**config.mk**
```make
export PLATFORM = asap7
export DESIGN_NAME = recovery_transmitter
export DESIGN_NICKNAME = d
export VERILOG_FILES = /design/src/rtl/i3c_pkg.sv /design/src/rtl/crc8_smbus.sv /design/src/rtl/recovery_transmitter.sv
export SDC_FILE = /design/constraint.sdc
export NUM_CORES = 1
export LEC_CHECK = 0
export BUFFER_PORTS_ARGS = -buffer_cell BUFx2_ASAP7_75t_R
export CORE_MARGIN = 1.5
export CORE_UTILIZATION = 46
export CORNER = BC
export CTS_BUF_LIST = BUFx8_ASAP7_75t_R
export DETAILED_ROUTE_END_ITERATION = 8
export PLACE_DENSITY = 0.68
export SYNTH_ARGS = -nofsm -noshare
export SYNTH_HDL_FRONTEND = slang
export SYNTH_SLANG_ARGS = --single-unit
export TNS_END_PERCENT = 1
```
**constraint.sdc**
```tcl
# times in ps, capacitances in fF
create_clock -name clk_i -period 750 [get_ports clk_i]
set_clock_uncertainty 15 [all_clocks]
set_input_delay 75 -clock clk_i [delete_from_list [all_inputs] [get_ports clk_i]]
set_output_delay 75 -clock clk_i [all_outputs]
set_load 1 [all_outputs]
```
**src/rtl/i3c_pkg.sv**
```systemverilog
// ---------------------------------------------------------------------------
// i3c_pkg
// Shared types and constants for the I3C recovery datapath.
//   state_e  : recovery transmitter FSM states
//   Crc8Poly : SMBus PEC polynomial (x^8 + x^2 + x + 1)
// ---------------------------------------------------------------------------
package i3c_pkg;

  typedef enum logic [2:0] {
    StIdle,
    StDesc,
    StLenL,
    StLenH,
    StData,
    StPec,
    StDone
  } state_e;

  localparam logic [7:0] Crc8Poly = 8'h07;

endpackage

```
**src/rtl/crc8_smbus.sv**
```systemverilog
// ---------------------------------------------------------------------------
// crc8_smbus
// Combinational single-byte CRC-8 update (init handled by the caller,
// MSB-first, polynomial Crc8Poly from i3c_pkg).
// Ports:
//   data_i : byte being folded into the CRC
//   crc_i  : CRC value before this byte
//   crc_o  : CRC value after this byte
// ---------------------------------------------------------------------------
module crc8_smbus
  import i3c_pkg::*;
(
  input  logic [7:0] data_i,
  input  logic [7:0] crc_i,
  output logic [7:0] crc_o
);

  logic [7:0] crcWork;

  // Byte-wise CRC: XOR the byte into the register, then shift out eight bits.
  always_comb begin
    crcWork = crc_i ^ data_i;
    for (int i = 0; i < 8; i++) begin
      if (crcWork[7]) begin
        crcWork = {crcWork[6:0], 1'b0} ^ Crc8Poly;
      end else begin
        crcWork = {crcWork[6:0], 1'b0};
      end
    end
    crc_o = crcWork;
  end

endmodule

```
**src/rtl/recovery_transmitter.sv**
```systemverilog
// ---------------------------------------------------------------------------
// recovery_transmitter
// Sends one recovery read response over the TTI TX path: a descriptor
// carrying the total byte count, a little-endian length field, the payload
// streamed from the CSR reader, and (optionally) an SMBus PEC byte.
// A bus STOP during the byte phases aborts the response.
//
// Build option: define RECOVERY_TX_PEC_EN to append the PEC byte
// (descriptor overhead 3 instead of 2, CRC logic instantiated).
//
// Ports:
//   clk_i, rst_ni                  : clock, async active-low reset
//   start_valid_i/start_ready_o    : response request, res_len_i sampled
//   res_len_i                      : payload byte count
//   res_valid_i/res_ready_o/res_data_i : payload byte stream in
//   tx_desc_valid_o/tx_desc_ready_i/tx_desc_data_o : TTI TX descriptor
//   tx_valid_o/tx_ready_i/tx_data_o: TTI TX data bytes
//   bus_stop_i                     : bus STOP detected, aborts response
//   done_o, abort_o                : completion pulse, abort qualifier
// ---------------------------------------------------------------------------
module recovery_transmitter
  import i3c_pkg::*;
#(
  parameter int unsigned TtiTxDescDataWidth = 32
) (
  input  logic                          clk_i,
  input  logic                          rst_ni,
  input  logic                          start_valid_i,
  output logic                          start_ready_o,
  input  logic [15:0]                   res_len_i,
  input  logic                          res_valid_i,
  output logic                          res_ready_o,
  input  logic [7:0]                    res_data_i,
  output logic                          tx_desc_valid_o,
  input  logic                          tx_desc_ready_i,
  output logic [TtiTxDescDataWidth-1:0] tx_desc_data_o,
  output logic                          tx_valid_o,
  input  logic                          tx_ready_i,
  output logic [7:0]                    tx_data_o,
  input  logic                          bus_stop_i,
  output logic                          done_o,
  output logic                          abort_o
);

`ifdef RECOVERY_TX_PEC_EN
  localparam state_e      TailState = StPec;
  localparam logic [16:0] Overhead  = 17'd3;
`else
  localparam state_e      TailState = StDone;
  localparam logic [16:0] Overhead  = 17'd2;
`endif

  state_e      state_q, state_d;
  logic [15:0] len_q, len_d;
  logic [15:0] cnt_q, cnt_d;
  logic        abort_q, abort_d;
  logic [16:0] descSum;
  logic [15:0] descCount;

  // Total byte count on the wire, clamped so a 0xFFFF payload cannot wrap.
  assign descSum        = {1'b0, len_q} + Overhead;
  assign descCount      = descSum[16] ? 16'hFFFF : descSum[15:0];
  assign tx_desc_data_o = TtiTxDescDataWidth'(descCount);

`ifdef RECOVERY_TX_PEC_EN
  logic [7:0] pec_q, pec_d;
  logic [7:0] crcNext;

  crc8_smbus u_crc8_smbus (
    .data_i (tx_data_o),
    .crc_i  (pec_q),
    .crc_o  (crcNext)
  );

  // PEC covers the length field and payload only; it advances solely on
  // accepted bytes so stalls never fold a byte in twice.
  always_comb begin
    pec_d = pec_q;
    if (state_q == StIdle) begin
      pec_d = 8'h00;
    end else if (tx_valid_o && tx_ready_i &&
                 (state_q inside {StLenL, StLenH, StData})) begin
      pec_d = crcNext;
    end
  end

  always_ff @(posedge clk_i or negedge rst_ni) begin
    if (!rst_ni) begin
      pec_q <= 8'h00;
    end else begin
      pec_q <= pec_d;
    end
  end
`endif

  always_ff @(posedge clk_i or negedge rst_ni) begin
    if (!rst_ni) begin
      state_q <= StIdle;
      len_q   <= 16'd0;
      cnt_q   <= 16'd0;
      abort_q <= 1'b0;
    end else begin
      state_q <= state_d;
      len_q   <= len_d;
      cnt_q   <= cnt_d;
      abort_q <= abort_d;
    end
  end

  always_comb begin
    state_d         = state_q;
    len_d           = len_q;
    cnt_d           = cnt_q;
    abort_d         = abort_q;
    start_ready_o   = 1'b0;
    res_ready_o     = 1'b0;
    tx_desc_valid_o = 1'b0;
    tx_valid_o      = 1'b0;
    tx_data_o       = 8'h00;
    done_o          = 1'b0;
    abort_o         = 1'b0;

    unique case (state_q)
      StIdle: begin
        start_ready_o = 1'b1;
        abort_d       = 1'b0;
        if (start_valid_i) begin
          len_d   = res_len_i;
          cnt_d   = res_len_i;
          state_d = StDesc;
        end
      end
      StDesc: begin
        tx_desc_valid_o = 1'b1;
        if (tx_desc_ready_i) begin
          state_d = StLenL;
        end
      end
      StLenL: begin
        tx_valid_o = 1'b1;
        tx_data_o  = len_q[7:0];
        if (tx_ready_i) begin
          state_d = StLenH;
        end
      end
      StLenH: begin
        tx_valid_o = 1'b1;
        tx_data_o  = len_q[15:8];
        if (tx_ready_i) begin
          state_d = (len_q != 16'd0) ? StData : TailState;
        end
      end
      StData: begin
        // Pass-through: the reader holds its byte stable while we stall.
        tx_valid_o  = res_valid_i;
        res_ready_o = tx_ready_i;
        tx_data_o   = res_data_i;
        if (res_valid_i && tx_ready_i) begin
          cnt_d = cnt_q - 16'd1;
          if (cnt_q == 16'd1) begin
            state_d = TailState;
          end
        end
      end
`ifdef RECOVERY_TX_PEC_EN
      StPec: begin
        tx_valid_o = 1'b1;
        tx_data_o  = pec_q;
        if (tx_ready_i) begin
          state_d = StDone;
        end
      end
`endif
      StDone: begin
        done_o  = 1'b1;
        abort_o = abort_q;
        state_d = StIdle;
      end
      default: begin
        state_d = StIdle;
      end
    endcase

    // A STOP overrides any transition but leaves this cycle's handshake intact.
    if (bus_stop_i && (state_q inside {StLenL, StLenH, StData, StPec})) begin
      state_d = StDone;
      abort_d = 1'b1;
    end
  end

endmodule

```
**asap7_excerpts/config.mk**
```make
# Some lines of asap7/config.mk
# A value set with ?= is a default, which the design's own settings replace.
export DONT_USE_CELLS          = *x1p*_ASAP7* *xp*_ASAP7*
export DONT_USE_CELLS          += SDF* ICG*
export IO_PLACER_H             ?= M4
export IO_PLACER_V             ?= M5
export PLACE_DENSITY ?= 0.60
export MIN_ROUTING_LAYER       ?= M2
export MIN_CLK_ROUTING_LAYER   ?= M4
export MAX_ROUTING_LAYER       ?= M7
```
**asap7_excerpts/tech.lef**
```lef
# Some lines of asap7/lef/asap7_tech_1x_201209.lef
LAYER M1
  TYPE ROUTING ;
  DIRECTION VERTICAL ;
  PITCH 0.036 ;
  WIDTH 0.018 ;
END M1
LAYER M2
  TYPE ROUTING ;
  DIRECTION HORIZONTAL ;
  WIDTH 0.018 ;
  PITCH 0.045 0.036 ;
END M2
LAYER M3
  TYPE ROUTING ;
  DIRECTION VERTICAL ;
  PITCH 0.036 ;
  WIDTH 0.018 ;
END M3
LAYER M4
  TYPE ROUTING ;
  DIRECTION HORIZONTAL ;
  PITCH 0.048 ;
  WIDTH 0.024 ;
END M4
LAYER M5
  TYPE ROUTING ;
  DIRECTION VERTICAL ;
  PITCH 0.048 ;
  WIDTH 0.024 ;
END M5
LAYER M6
  TYPE ROUTING ;
  DIRECTION HORIZONTAL ;
  PITCH 0.064 ;
  WIDTH 0.032 ;
END M6
LAYER M7
  TYPE ROUTING ;
  DIRECTION VERTICAL ;
  PITCH 0.064 ;
  WIDTH 0.032 ;
  TYPE ROUTING ;
  DIRECTION VERTICAL ;
END M7
# Some lines of asap7/lef/asap7sc7p5t_28_R_1x_220121a.lef
SITE asap7sc7p5t
  CLASS CORE ;
  SIZE 0.054 BY 0.270 ;
END asap7sc7p5t
```
**asap7_excerpts/setRC.tcl**
```tcl
# Some lines of asap7/setRC.tcl
# Resistance in kohm and capacitance in fF, per um of wire. Final timing uses extracted values instead.
set_layer_rc -layer M2 -resistance 4.62311E-02 -capacitance 1.84542E-01
set_layer_rc -layer M3 -resistance 3.63251E-02 -capacitance 1.53955E-01
set_layer_rc -layer M4 -resistance 2.03083E-02 -capacitance 1.89434E-01
set_layer_rc -layer M5 -resistance 1.93005E-02 -capacitance 1.71593E-01
set_layer_rc -layer M6 -resistance 1.18619E-02 -capacitance 1.76146E-01
set_layer_rc -layer M7 -resistance 1.25311E-02 -capacitance 1.47030E-01
set_wire_rc -signal -resistance 3.23151E-02 -capacitance 1.73323E-01
set_wire_rc -clock -resistance 5.13971E-02 -capacitance 1.44549E-01
```
**asap7_excerpts/cells.lib**
```liberty
/* Parts of the Liberty data used for synthesis and timing (excerpt, values as in the source). It
   holds, for a selection of cell families, the type with the most total area after synthesis of run
   1. It also covers part of the worst setup path after synthesis of run 1. Some of that path's arcs
   have their delay table, with only the index points near the path's slews and loads. Further
   tables are examples, with their first few index points only. Units and nominal conditions, the
   same in each file, are given once. Other cells, attributes and tables are omitted. */
/* asap7/lib/NLDM/asap7sc7p5t_AO_RVT_FF_nldm_211120.lib.gz */
library (asap7sc7p5t_AO_RVT_FF_nldm_211120) {
  delay_model : table_lookup;
  capacitive_load_unit (1,ff);
  leakage_power_unit : "1pW";
  time_unit : "1ps";
  voltage_unit : "1V";
  nom_temperature : 0;
  nom_voltage : 0.77;
  operating_conditions (PVT_0P77V_0C) {
    process : 1;
    temperature : 0;
    voltage : 0.77;
  }
  cell (AO21x1_ASAP7_75t_R) {
    area : 0.08748;
    leakage_power () {
      value : 82.0151;
    }
    pin (Y) {
      direction : output;
      function : "(A1 * A2) + (B)";
      max_capacitance : 46.08;
    }
    pin (A1) {
      direction : input;
      capacitance : 0.620008;
      rise_capacitance : 0.620008;
      fall_capacitance : 0.611597;
    }
    pin (A2) {
      direction : input;
      capacitance : 0.634173;
      rise_capacitance : 0.634173;
      fall_capacitance : 0.634001;
    }
    pin (B) {
      direction : input;
      capacitance : 0.634463;
      rise_capacitance : 0.626818;
      fall_capacitance : 0.634463;
    }
  }
}
/* asap7/lib/NLDM/asap7sc7p5t_INVBUF_RVT_FF_nldm_220122.lib.gz */
library (asap7sc7p5t_INVBUF_RVT_FF_nldm_211120) {
  lu_table_template (delay_template_7x7_x1) {
    variable_1 : input_net_transition;
    variable_2 : total_output_net_capacitance;
  }
  cell (BUFx2_ASAP7_75t_R) {
    area : 0.0729;
    leakage_power () {
      value : 86.9786;
    }
    pin (Y) {
      direction : output;
      function : "A";
      max_capacitance : 92.16;
    }
    pin (A) {
      direction : input;
      capacitance : 0.577042;
      rise_capacitance : 0.577042;
      fall_capacitance : 0.576706;
    }
  }
  cell (BUFx3_ASAP7_75t_R) {
    area : 0.08748;
    pin (Y) {
      direction : output;
      function : "A";
      max_capacitance : 92.16;
      timing () {
        related_pin : "A";
        timing_sense : positive_unate;
        timing_type : combinational;
        cell_fall (delay_template_7x7_x1) {
          index_1 ("10, 20");
          index_2 ("5.76, 11.52, 23.04");
          values ( \
            "18.1104, 22.91, 31.9999", \
            "21.196, 26.0084, 35.091" \
          );
        }
      }
    }
    pin (A) {
      direction : input;
      capacitance : 0.693513;
      rise_capacitance : 0.693366;
      fall_capacitance : 0.693513;
    }
  }
  cell (INVx1_ASAP7_75t_R) {
    area : 0.04374;
    leakage_power () {
      value : 32.6162;
    }
    pin (Y) {
      direction : output;
      function : "!A";
      max_capacitance : 46.08;
    }
    pin (A) {
      direction : input;
      capacitance : 0.683716;
      rise_capacitance : 0.683678;
      fall_capacitance : 0.683716;
    }
  }
}
/* asap7/lib/NLDM/asap7sc7p5t_SIMPLE_RVT_FF_nldm_211120.lib.gz */
library (asap7sc7p5t_SIMPLE_RVT_FF_nldm_250407) {
  lu_table_template (delay_template_7x7) {
    variable_1 : input_net_transition;
    variable_2 : total_output_net_capacitance;
  }
  cell (AND2x4_ASAP7_75t_R) {
    area : 0.1458;
    pin (Y) {
      direction : output;
      function : "(A * B)";
      max_capacitance : 184.32;
      timing () {
        related_pin : "B";
        timing_sense : positive_unate;
        timing_type : combinational;
        cell_fall (delay_template_7x7) {
          index_1 ("10, 20, 40");
          index_2 ("2.88, 5.76, 11.52");
          values ( \
            "15.0591, 17.2763, 21.0805", \
            "18.1853, 20.4022, 24.2237", \
            "22.8465, 25.1844, 29.1194" \
          );
        }
      }
    }
    pin (A) {
      direction : input;
      capacitance : 1.12829;
      rise_capacitance : 1.12829;
      fall_capacitance : 1.10568;
    }
    pin (B) {
      direction : input;
      capacitance : 1.0873;
      rise_capacitance : 1.08537;
      fall_capacitance : 1.0873;
    }
  }
  cell (NOR2x1_ASAP7_75t_R) {
    area : 0.08748;
    cell_leakage_power : 45.8729;
    leakage_power () {
      value : 45.8729;
    }
    pin (Y) {
      direction : output;
      function : "(!A * !B)";
      max_capacitance : 46.08;
    }
    pin (A) {
      direction : input;
      capacitance : 1.08944;
      rise_capacitance : 1.05275;
      fall_capacitance : 1.08944;
    }
    pin (B) {
      direction : input;
      capacitance : 1.10419;
      rise_capacitance : 1.10419;
      fall_capacitance : 1.10223;
    }
  }
  cell (OR4x1_ASAP7_75t_R) {
    area : 0.10206;
    pin (Y) {
      direction : output;
      function : "(A) + (B) + (C) + (D)";
      max_capacitance : 46.08;
      timing () {
        related_pin : "D";
        timing_sense : positive_unate;
        timing_type : combinational;
        cell_fall (delay_template_7x7) {
          index_1 ("10, 20, 40");
          index_2 ("0.72, 1.44");
          values ( \
            "26.2724, 29.148", \
            "27.7786, 30.6621", \
            "30.1552, 33.0999" \
          );
        }
      }
    }
    pin (A) {
      direction : input;
      capacitance : 0.65693;
      rise_capacitance : 0.65693;
      fall_capacitance : 0.65538;
    }
    pin (B) {
      direction : input;
      capacitance : 0.613645;
      rise_capacitance : 0.602144;
      fall_capacitance : 0.613645;
    }
    pin (C) {
      direction : input;
      capacitance : 0.612334;
      rise_capacitance : 0.599666;
      fall_capacitance : 0.612334;
    }
    pin (D) {
      direction : input;
      capacitance : 0.630443;
      rise_capacitance : 0.61667;
      fall_capacitance : 0.630443;
    }
  }
}
/* asap7/lib/NLDM/asap7sc7p5t_SEQ_RVT_FF_nldm_220123.lib */
library (asap7sc7p5t_SEQ_RVT_FF_nldm_220123) {
  lu_table_template (delay_template_7x7) {
    variable_1 : input_net_transition;
    variable_2 : total_output_net_capacitance;
  }
  power_lut_template (passive_power_template_7x1) {
    variable_1 : input_transition_time;
  }
  cell (DFFASRHQNx1_ASAP7_75t_R) {
    area : 0.37908;
    leakage_power () {
      value : 190.671;
    }
    pin (QN) {
      direction : output;
      function : "IQN";
      max_capacitance : 46.08;
      timing () {
        related_pin : "CLK";
        timing_sense : non_unate;
        timing_type : rising_edge;
        cell_fall (delay_template_7x7) {
          index_1 ("5, 10, 20");
          index_2 ("2.88, 5.76");
          values ( \
            "46.7566, 56.3899", \
            "48.2945, 57.9249", \
            "51.0991, 60.73" \
          );
        }
      }
    }
    pin (CLK) {
      direction : input;
      capacitance : 0.503152;
      rise_capacitance : 0.503152;
      fall_capacitance : 0.502958;
      internal_power () {
        when : "(!D * !RESETN * !SETN * !QN)";
        rise_power (passive_power_template_7x1) {
          index_1 ("5, 10");
          values ( \
            "0.3345, 0.32966" \
          );
        }
      }
    }
    pin (D) {
      direction : input;
      capacitance : 0.623429;
      rise_capacitance : 0.623429;
      fall_capacitance : 0.620511;
    }
    pin (RESETN) {
      direction : input;
      capacitance : 0.802909;
      rise_capacitance : 0.802909;
      fall_capacitance : 0.800303;
    }
    pin (SETN) {
      direction : input;
      capacitance : 1.16446;
      rise_capacitance : 1.16211;
      fall_capacitance : 1.16446;
    }
    ff (IQN,IQNN) {
      clear : "!SETN";
      clocked_on : "CLK";
      next_state : "!D";
      preset : "!RESETN";
    }
  }
}
```
The excerpt's cells in the synthesized netlist of run 1
Instances and area
  DFFASRHQNx1: number 36, area 13.647 sq um
  AO21x1: number 42, area 3.674 sq um
  BUFx2: number 29, area 2.114 sq um
  NOR2x1: number 19, area 1.662 sq um
  INVx1: number 35, area 1.531 sq um
  BUFx3: number 3, area 0.262 sq um
  OR4x1: number 2, area 0.204 sq um
  AND2x4: number 1, area 0.146 sq um
  other types (31): number 153, area 16.505 sq um
  total: number 320, area 39.745 sq um

Slew, load and delay along the worst setup path after synthesis of run 1
No wires, ideal clock.
Start of the path
  path type: reg-to-output
  launch clock arrival: 0.0 ps
Arc by arc
  DFFASRHQNx1: timing arc CLK->QN, transitions rise->fall, input slew 0.0 ps, load 5.16 fF, cell delay 52.9 ps, output arrival 52.9 ps
  OR5x1: timing arc A->Y, transitions fall->fall, input slew 37.6 ps, load 2.89 fF, cell delay 41.2 ps, output arrival 94.0 ps
  OR4x2: timing arc D->Y, transitions fall->fall, input slew 23.0 ps, load 5.06 fF, cell delay 41.5 ps, output arrival 135.5 ps
  OR5x1: timing arc E->Y, transitions fall->fall, input slew 21.7 ps, load 0.69 fF, cell delay 33.9 ps, output arrival 169.4 ps
  BUFx3: timing arc A->Y, transitions fall->fall, input slew 11.6 ps, load 6.77 fF, cell delay 19.4 ps, output arrival 188.9 ps
  OR4x1: timing arc D->Y, transitions fall->fall, input slew 14.4 ps, load 1.09 fF, cell delay 28.4 ps, output arrival 217.3 ps
  AND2x4: timing arc B->Y, transitions fall->fall, input slew 11.8 ps, load 1.00 fF, cell delay 14.2 ps, output arrival 231.4 ps
At the end point
  arrival time: 231.4 ps
  data required time: 660.0 ps
  path slack: 428.6 ps

==> results of run 1 <==
layout make-up:
type	instances	share of cell area, %
Tap cell	66	4.12
Timing Repair Buffer	60	9.37
Clock buffer	7	2.62
Clock inverter	1	0.156
Inverter	35	3.28
Multi-Input combinational cell	212	46.3
Sequential cell	36	29.2
Tie cell	52	4.87
routing by layer:
| layer | vias up | GRT usage (%) | routed length, um |
|---|---|---|---|
| M1 | 1223 | - | - |
| M2 | 1663 | 16.8 | 362 |
| M3 | 222 | 14.1 | 424 |
| M4 | 38 | 2.09 | 85 |
| M5 | 0 | 1.96 | 36 |
| M6 | 0 | 0 | 0 |
| M7 | - | 0 | 0 |
state kept, by name, indices dropped and copies added, names as in the netlist:
signal and cells:
state_q 3, len_q 16, abort_q 1, cnt_q 16
worst max-delay path: stages (launching register included):
cell         delay [ps]
DFFASRHQNx1          59
OR5x1                43
OR4x2                43
OR5x1                55
OR4x1                33
AND2x4               14
BUFx2                13
power by group through the flow:
| stage | logic, mW | clock network [mW] | registers [mW] |
|---|---|---|---|
| 2_1_floorplan | 0.258 | 0 | 0.165 |
| 3_3_place_gp | 0.277 | 0 | 0.194 |
| 3_5_place_dp | 0.279 | 0 | 0.195 |
| 4_1_cts | 0.279 | 0.0697 | 0.193 |
| 5_1_grt | 0.292 | 0.0722 | 0.197 |
| 6_report | 0.278 | 0.0689 | 0.193 |
path summary, 6_finish.rpt:
path                                 endpoint  slack (ps)  depth (start not counted)
max in group asynchronous           cnt_q[14]         648                          1
max reg2reg                         cnt_q[11]         474                          5
min                                 cnt_q[12]          23                          1
max                        tx_desc_data_o[14]         362                          6
min reg2reg                         cnt_q[12]          23                          1
min in group asynchronous            len_q[6]          41                          1
kinds of logic after synthesis:
logic type | count (synthesis) | share of synthesized area [%]
buffers and inverters | 70 | 11.0
other | 2 | 0.220
flip-flops | 36 | 34.3
AND/OR/NAND/NOR | 103 | 24.4
AO/OA/AOI/OAI | 106 | 28.8
XOR/XNOR | 3 | 1.21
cell usage in the layout (no fill, tap or decap), types with 2 or more instances in the layout:
master,synthesis,layout
AO32x1,10,10
DFFASRHQNx1,36,36
AO22x1,16,16
AND2x2,16,16
AOI21x1,5,5
BUFx2,29,60
TIEHIx1,1,36
OR4x1,2,2
TIELOx1,1,16
AO21x1,42,42
BUFx8,1,7
OR5x1,2,2
OAI21x1,8,8
INVx1,35,35
OA21x2,13,13
NOR2x1,19,19
AND3x1,10,10
OA211x2,3,3
OA22x2,3,3
AND5x1,3,3
OR3x1,10,10
OAI22x1,2,2
AOI22x1,3,3
OR2x2,8,8
XNOR2x2,2,2
AND4x1,9,9
OR4x2,3,3
NAND2x1,14,14
per-stage QoR:
stage | cells | utilization, % | area [um2]
floorplan | 370 | - | 41.9
global placement | 461 | 55.2 | 45.4
detailed placement | 461 | 55.2 | 45.4
CTS | 469 | 56.7 | 46.7
global route | 469 | 56.7 | 46.7
finish | 469 | 56.7 | 46.7
==> flow_metrics.py, run 1 <==
metrics = {
    "setup_path": {
        "path_class": "reg2out",
        "crit_path_start": "len_q[1]",
        "required_ps": 660,
        "crit_path_start_kind": "flip-flop",
        "cp-end-kind": "output pin",
        "r2r-start": "state_q[0]",
        "cp.arrival_ps": 298,
        "crit_fanout": 7,
    },
    "floorplan": {
        "die_w_um": 12.3,
        "initial_core_util_pct": 48.3,
        "num_rows": 33,
        "pin_count": 77,
        "die_h_um": 12.3,
        "die_area_um2": 151,
        "core_area_um2": 82.3,
    },
    "cells_and_area": {
        "antenna_cells": 0,
        "area_growth_pct": 17.5,
        "fillerInstances": 478,
        "multi_input_area_um2": 21.6,
        "seq_area_um2": 13.6,
        "layout-drive-gt1-share_pct": 30.8,
        "layout.nets": 433,
    },
    "logic_synthesis": {
        "async_flop_share_pct": 100,
        "synth_top_cell_by_area": "DFFASRHQNx1",
        "synth.cell_area_um2": 39.7,
        "synthFlopType": "DFFASRHQNx1",
        "yosysMostFrequentCell": "AO21x1",
        "synth_top_cells_by_area": "DFFASRHQNx1, AO21x1, BUFx2, AO22x1, NOR2x1",
        "ys_seq_area_share_pct": 34.3,
        "synthCells": 320,
        "synthDistinctLibCells": 39,
        "yosysWarnings": 1,
        "ys_ff_latch": 36,
        "syn_area_per_cell_um2": 0.124,
        "synth.top_cell.area_share_pct": 34.3,
        "yosys-top-cells-count": "AO21x1, DFFASRHQNx1, INVx1, BUFx2, NOR2x1",
    },
    "place": {
        "place.gp.congestion": 0.538,
        "io_buffers": 60,
        "place_ws_ps": 402,
        "hpwl_um": 715,
    },
    "worst_hold_path": {
        "hold_path.class": "reg2reg",
        "hold_path.startpoint": "cnt_q[12]",
    },
    "pwr": {
        "peakVddDrop_mv": 2.87,
        "power_frac_seq_pct": 35.8,
        "p_int_mw": 0.321,
        "power_switching_mw": 0.219,
        "switching_share_pct": 40.5,
        "finalPower_mw": 0.540,
        "clock_power_share_pct": 12.8,
        "p_leak_nw": 22.4,
        "p_per_area_mw_per_mm2": 11600,
        "comb_power_share_pct": 51.4,
    },
    "timing": {
        "max_slew_margin_pct": 59.2,
        "whs_ps": 23.4,
        "rsz0062_at_grt": "no",
        "period_share_pct": 51.7,
        "setup_ws_ps": 362,
        "hold_viol": 0,
        "tns_ps": 0,
        "finalMaxSlewViolations": 0,
        "setup_viol": 0,
        "fmax_mhz": 2580,
        "tightest_slew_ps": 131,
        "min_period_ps": 388,
    },
    "cts": {
        "holdBufCountCts": 0,
        "cts_tree": "built",
        "postCtsSetupBuffers": 0,
        "cts_sinks": 36,
        "cts_buffers": 5,
        "clkSlewWorstSetupHoldPaths_ps": 11,
        "clk_latency_ps": 36,
        "h-tree-depth": 2,
        "cts.path.max_buffers": 2,
        "root_buffer": "BUFx8",
        "post_cts_resize_count": 0,
    },
    "drt": {
        "routed_wl_um": 909,
        "vias": 3146,
        "ant_nets": 0,
        "via_per_inst": 6.71,
        "drt_iter0_drc": 74,
        "first_pass_iters": 2,
        "wl_per_cell_um": 1.94,
        "drc_errors": 0,
    },
    "status": {
        "status": "finished, final reports clean",
    },
    "global_routing": {
        "overflow": 0,
        "grt_pass1_wl_um": 1430,
        "grt_usage_pct": 7.19,
        "grt_max_degree": 37,
        "grt_pass1_vias": 2899,
    },
    "job": {
        "cap_violations": 0,
    },
}
No activity file was read; power rests on OpenSTA's default activity.
==> run 2: changes to the inputs <==
--- a/config.mk
+++ b/config.mk
@@ -5,13 +5,14 @@
 export SDC_FILE = /design/constraint.sdc
 export NUM_CORES = 1
 export LEC_CHECK = 0
+export ABC_AREA = 1
 export BUFFER_PORTS_ARGS = -buffer_cell BUFx2_ASAP7_75t_R
 export CORE_MARGIN = 1.5
 export CORE_UTILIZATION = 46
 export CORNER = BC
 export CTS_BUF_LIST = BUFx8_ASAP7_75t_R
 export DETAILED_ROUTE_END_ITERATION = 8
-export PLACE_DENSITY = 0.68
+export PLACE_DENSITY = 0.7
 export SYNTH_ARGS = -nofsm -noshare
 export SYNTH_HDL_FRONTEND = slang
 export SYNTH_SLANG_ARGS = --single-unit
==> constraint.sdc (replaced) <==
# times in ps, capacitances in fF
create_clock -name clk_i -period 340 [get_ports clk_i]
set_clock_uncertainty 15 [all_clocks]
set_input_delay 34 -clock clk_i [delete_from_list [all_inputs] [get_ports clk_i]]
set_output_delay 34 -clock clk_i [all_outputs]
set_load 1 [all_outputs]
==> flow_metrics.py, run 2 <==
metrics = {
    "pwr": {
        "p_leak_nw": 26.0,
        "p_per_area_mw_per_mm2": 24300,
        "peakVddDrop_mv": 6.12,
    },
    "setup_path": {
        "crit_fanout": 7,
        "r2r_end": "cnt_q[8]",
        "cp-end-kind": "output pin",
        "crit_path_start_kind": "flip-flop",
        "cp.arrival_ps": 245,
        "r2r-start": "state_q[2]",
        "r2r_slack_ps": 70,
        "path_class": "reg2out",
        "required_ps": 291,
        "r2r_cells": 8,
    },
    "logic_synthesis": {
        "synthFlopType": "DFFASRHQNx1",
        "synthCells": 390,
        "yosysWarnings": 1,
        "synth.cell_area_um2": 45.4,
        "ys_ff_latch": 36,
        "yosysMostFrequentCell": "INVx1",
        "synth.top_cell.area_share_pct": 30.0,
        "syn_area_per_cell_um2": 0.116,
        "async_flop_share_pct": 100,
        "ys_seq_area_share_pct": 30.0,
        "synthDistinctLibCells": 33,
        "yosys-top-cells-count": "INVx1, AO21x1, NOR2x1, NAND2x1, DFFASRHQNx1",
        "synth_top_cell_by_area": "DFFASRHQNx1",
        "synth_top_cells_by_area": "DFFASRHQNx1, AO21x1, NOR2x1, NAND2x1, INVx1",
    },
    "cells_and_area": {
        "area_growth_pct": 16.2,
        "reg_top3": "cnt_q (16), len_q (16), state_q (3)",
        "seq_area_um2": 13.6,
        "most-common-layout-cells": "INVx1, BUFx2, AO21x1",
        "antenna_cells": 0,
        "multi_input_area_um2": 26.2,
        "final_common_cell": "INVx1",
        "finalNonFillerCells": 552,
        "fin_util_pct": 54.9,
        "layout.nets": 510,
        "fillerInstances": 557,
        "layout-drive-gt1-share_pct": 22.9,
    },
    "drt": {
        "wl_per_cell_um": 1.87,
        "via_per_inst": 6.17,
        "drt_iter0_drc": 42,
        "ant_nets": 0,
        "vias": 3405,
        "first_pass_iters": 3,
        "drc_errors": 0,
        "routed_wl_um": 1030,
    },
    "cts": {
        "postCtsSetupBuffers": 0,
        "clkSlewWorstSetupHoldPaths_ps": 12,
        "cts.path.max_buffers": 2,
        "root_buffer": "BUFx8",
        "post_cts_resize_count": 0,
        "clk_latency_ps": 37,
        "cts_sinks": 36,
        "holdBufCountCts": 0,
        "cts_buffers": 5,
        "cts_tree": "built",
        "h-tree-depth": 2,
    },
    "timing": {
        "max_slew_margin_pct": 59.7,
        "hold_viol": 0,
        "finalMaxSlewViolations": 0,
        "tightest_slew_ps": 129,
        "setup_viol": 0,
        "min_period_ps": 294,
        "rsz0062_at_grt": "no",
        "fmax_mhz": 3410,
        "period_share_pct": 86.4,
        "tns_ps": 0,
    },
    "floorplan": {
        "die_area_um2": 167,
        "die_h_um": 12.9,
        "pin_count": 77,
        "die_w_um": 12.9,
        "core_area_um2": 96.1,
        "initial_core_util_pct": 47.3,
        "num_rows": 36,
    },
    "global_routing": {
        "grt_max_degree": 37,
        "grt_usage_pct": 7.62,
        "grt_pass1_vias": 3300,
        "overflow": 0,
        "grt_pass1_wl_um": 1630,
    },
    "place": {
        "io_buffers": 60,
        "hpwl_um": 858,
        "place_inst": 544,
        "place.gp.congestion": 0.556,
    },
    "worst_hold_path": {
        "hold_path.class": "in2async",
    },
    "job": {
        "cap_violations": 0,
    },
    "status": {
        "status": "finished, final reports clean",
    },
}
## run 2: changes by cell type after synthesis, moves of 8 or more
cell | before | now
AND3x1 | 10 | 19
AO22x1 | 16 | 1
AOI21x1 | 5 | 17
BUFx2 | 29 | 20
INVx1 | 35 | 60
NAND2x1 | 14 | 44
NOR2x1 | 19 | 45
OAI21x1 | 8 | 21
OR2x2 | 8 | 0
OR3x1 | 10 | 1
## run 2: worst max path at each step
stage                    start  slack, ps  cells past startpoint           endpoint
detailed placement  state_q[2]         73                      8           cnt_q[8]
finish              state_q[1]         46                      6       tx_data_o[3]
CTS                   len_q[2]         47                      7  tx_desc_data_o[1]
global route          len_q[2]         36                      7  tx_desc_data_o[5]
floorplan             len_q[2]        112                      7  tx_desc_data_o[3]
global placement    state_q[2]         79                      8           cnt_q[8]
## run 2: through the flow
step | setup WS (ps) | hold WS (ps) | cell area, um2 | total power, mW
CTS | 47.1 | 0.731 | 52.8 | 1.28
floorplan | 112 | 2.10 | 47.6 | 1.02
finish | 46.4 | 0.710 | 52.8 | 1.28
global route | 35.6 | 1.83 | 52.8 | 1.33
detailed placement | 73.4 | 24.5 | 51.6 | 1.15
global placement | 78.8 | 23.8 | 51.6 | 1.14
## run 2: final cells by class
cell class,instances,share of cell area (%)
multi-input cells,258,49.6
flip-flops and latches,36,25.9
repair buffers,62,8.62
inverters,64,5.50
tie cells,52,4.31
well taps,72,3.98
clock buffers,6,1.99
clock inverters,2,0.166
## run 2: kinds of logic after synthesis
logic type             share of synthesized area, %
XOR/XNOR                                       2.12
other                                         0.193
flip-flops                                     30.0
AND/OR/NAND/NOR                                32.1
AO/OA/AOI/OAI                                  23.4
buffers and inverters                          12.2
## run 2: worst max-delay path: stages (launching register included)
cell,delay (ps)
DFFASRHQNx1,66
INVx1,32
NAND2x1,25
NOR2x1,22
AO32x1,31
AO21x1,16
BUFx2,14
## run 2: power breakdown
group	total (mW)	internal, mW	switching (mW)	leakage [nW]
Clock	0.137	0.0810	0.0557	0.946
Combinational	0.770	0.330	0.439	20.9
Sequential	0.375	0.269	0.106	4.16
Total	1.28	0.681	0.601	26.0
## run 2: layer usage
layer	vias to the layer above	wire, um	track usage (%)
M1	1363	-	-
M6	0	0	0
M7	-	0	0
M4	52	83	1.93
M5	0	51	2.65
M3	192	519	16.3
M2	1798	379	16.2
==> run 3: changes to the inputs <==
--- a/config.mk
+++ b/config.mk
@@ -6,13 +6,14 @@
 export NUM_CORES = 1
 export LEC_CHECK = 0
 export ABC_AREA = 1
-export BUFFER_PORTS_ARGS = -buffer_cell BUFx2_ASAP7_75t_R
 export CORE_MARGIN = 1.5
 export CORE_UTILIZATION = 46
 export CORNER = BC
 export CTS_BUF_LIST = BUFx8_ASAP7_75t_R
 export DETAILED_ROUTE_END_ITERATION = 8
-export PLACE_DENSITY = 0.7
+export DONT_BUFFER_PORTS = 1
+export PLACE_DENSITY = 0.63
+export RECOVER_POWER = 100
 export SYNTH_ARGS = -nofsm -noshare
 export SYNTH_HDL_FRONTEND = slang
 export SYNTH_SLANG_ARGS = --single-unit
==> flow_metrics.py, run 3 (synthesis results as in run 2) <==
metrics = {
    "setup_path": {
        "r2r_slack_ps": 28,
        "endpoint": "cnt_q[8]",
        "crit_fanout": 18,
        "crit_path_start_kind": "flip-flop",
        "r2r-start": "state_q[2]",
        "r2r_cells": 8,
        "required_ps": 348,
        "cp.arrival_ps": 320,
        "crit_path_start": "state_q[2]",
        "r2r_end": "cnt_q[8]",
        "path_class": "reg2reg",
        "cp-end-kind": "flip-flop",
    },
    "pwr": {
        "p_per_area_mw_per_mm2": 24500,
        "p_leak_nw": 24.0,
        "peakVddDrop_mv": 5.23,
    },
    "worst_hold_path": {
        "hold_path.class": "in2reg",
    },
    "floorplan": {
        "die_h_um": 12.9,
        "num_rows": 36,
        "initial_core_util_pct": 47.3,
        "die_w_um": 12.9,
        "pin_count": 77,
        "core_area_um2": 96.1,
        "die_area_um2": 167,
    },
    "cts": {
        "clk_latency_ps": 36,
        "postCtsSetupBuffers": 0,
        "cts_sinks": 36,
        "root_buffer": "BUFx8",
        "cts_buffers": 5,
        "cts_tree": "built",
        "post_cts_resize_count": 0,
        "h-tree-depth": 2,
        "cts.path.max_buffers": 2,
        "clkSlewWorstSetupHoldPaths_ps": 11,
        "holdBufCountCts": 16,
    },
    "job": {
        "cap_violations": 0,
    },
    "status": {
        "status": "finished, final reports clean",
    },
    "drt": {
        "route.m3.wl_um": 484,
        "drc_errors": 0,
        "dr_wl_m4_um": 91,
        "wl_per_cell_um": 1.99,
        "first_pass_iters": 3,
        "vias": 3292,
        "drt_iter0_drc": 62,
        "drt-m2-wl_um": 369,
        "ant_nets": 0,
        "via_per_inst": 6.47,
        "routed_wl_um": 1010,
    },
    "global_routing": {
        "grt_pass1_vias": 3062,
        "overflow": 0,
        "grt_pass1_wl_um": 1570,
        "grt_usage_pct": 7.38,
        "grt_max_degree": 37,
    },
    "place": {
        "place.gp.congestion": 0.550,
        "place_area_um2": 47.3,
        "io_buffers": 0,
        "hpwl_um": 841,
        "place_ws_ps": 66.0,
    },
    "timing": {
        "hold_viol": 0,
        "tns_ps": 0,
        "setup_viol": 0,
        "finalMaxSlewViolations": 0,
        "whs_ps": 0.444,
        "tightest_slew_ps": 122,
        "max_slew_margin_pct": 61.8,
        "fmax_mhz": 3200,
        "rsz0062_at_grt": "no",
        "min_period_ps": 312,
        "setup_ws_ps": 27.9,
        "period_share_pct": 91.8,
    },
    "cells_and_area": {
        "final_common_cell": "INVx1",
        "area_growth_pct": 8.99,
        "fin_util_pct": 51.5,
        "final_cell_area_um2": 49.5,
        "reg_top3": "cnt_q (16), len_q (16), state_q (3)",
        "most-common-layout-cells": "INVx1, NOR2x1, AO21x1",
        "layout-drive-gt1-share_pct": 14.2,
        "layout.nets": 468,
        "antenna_cells": 0,
    },
}
run 3: per-stage QoR:
step           cells  power (mW)
3_3_place_gp     484        1.06
2_1_floorplan    440        1.02
4_1_cts          507        1.22
3_5_place_dp     484        1.07
6_report         509        1.21
5_1_grt          509        1.26
run 3: routing by layer:
layer	global-route usage [%]	up-vias	part of all wire [%]
M3	14.8	195	48
M2	16.1	1763	36
M4	2.02	54	9.0
M5	3.21	2	6.4
M1	-	1278	-
M6	0	0	0
M7	0	-	0
run 3: worst min path at each step:
stage                        from   endpoint  slack [ps]  cells after the start
floorplan                  rst_ni    abort_q           2                      0
global placement           rst_ni   len_q[3]           3                      0
detailed placement         rst_ni   len_q[4]           3                      0
CTS                 res_len_i[15]  cnt_q[15]        0.03                      3
global route         res_len_i[8]   cnt_q[8]         0.2                      3
finish               res_len_i[8]   cnt_q[8]         0.4                      3
run 3: power by group:
group	internal, mW	leakage [nW]	switching (mW)	total [mW]
clock network	0.0927	1.07	0.0535	0.146
logic	0.276	18.8	0.419	0.695
registers	0.269	4.16	0.102	0.371
total	0.638	24.0	0.575	1.21
run 3: critical path: stages (launching register included):
cell and delay, ps:
DFFASRHQNx1 64, INVx3 25, NAND2x1 19, NOR2x2 35, NAND2x2 9, NAND2x1 57, INVx4 31, OA21x2 27
NOR2x1 8
run 3: cell type report:
cell class,instances,area [um2]
clock buffer,7,1.22
tap,72,2.10
inverter,64,2.87
multi-input combinational,258,25.9
sequential,36,13.6
timing repair buffer,20,1.47
fill,572,46.5
tie,52,2.27
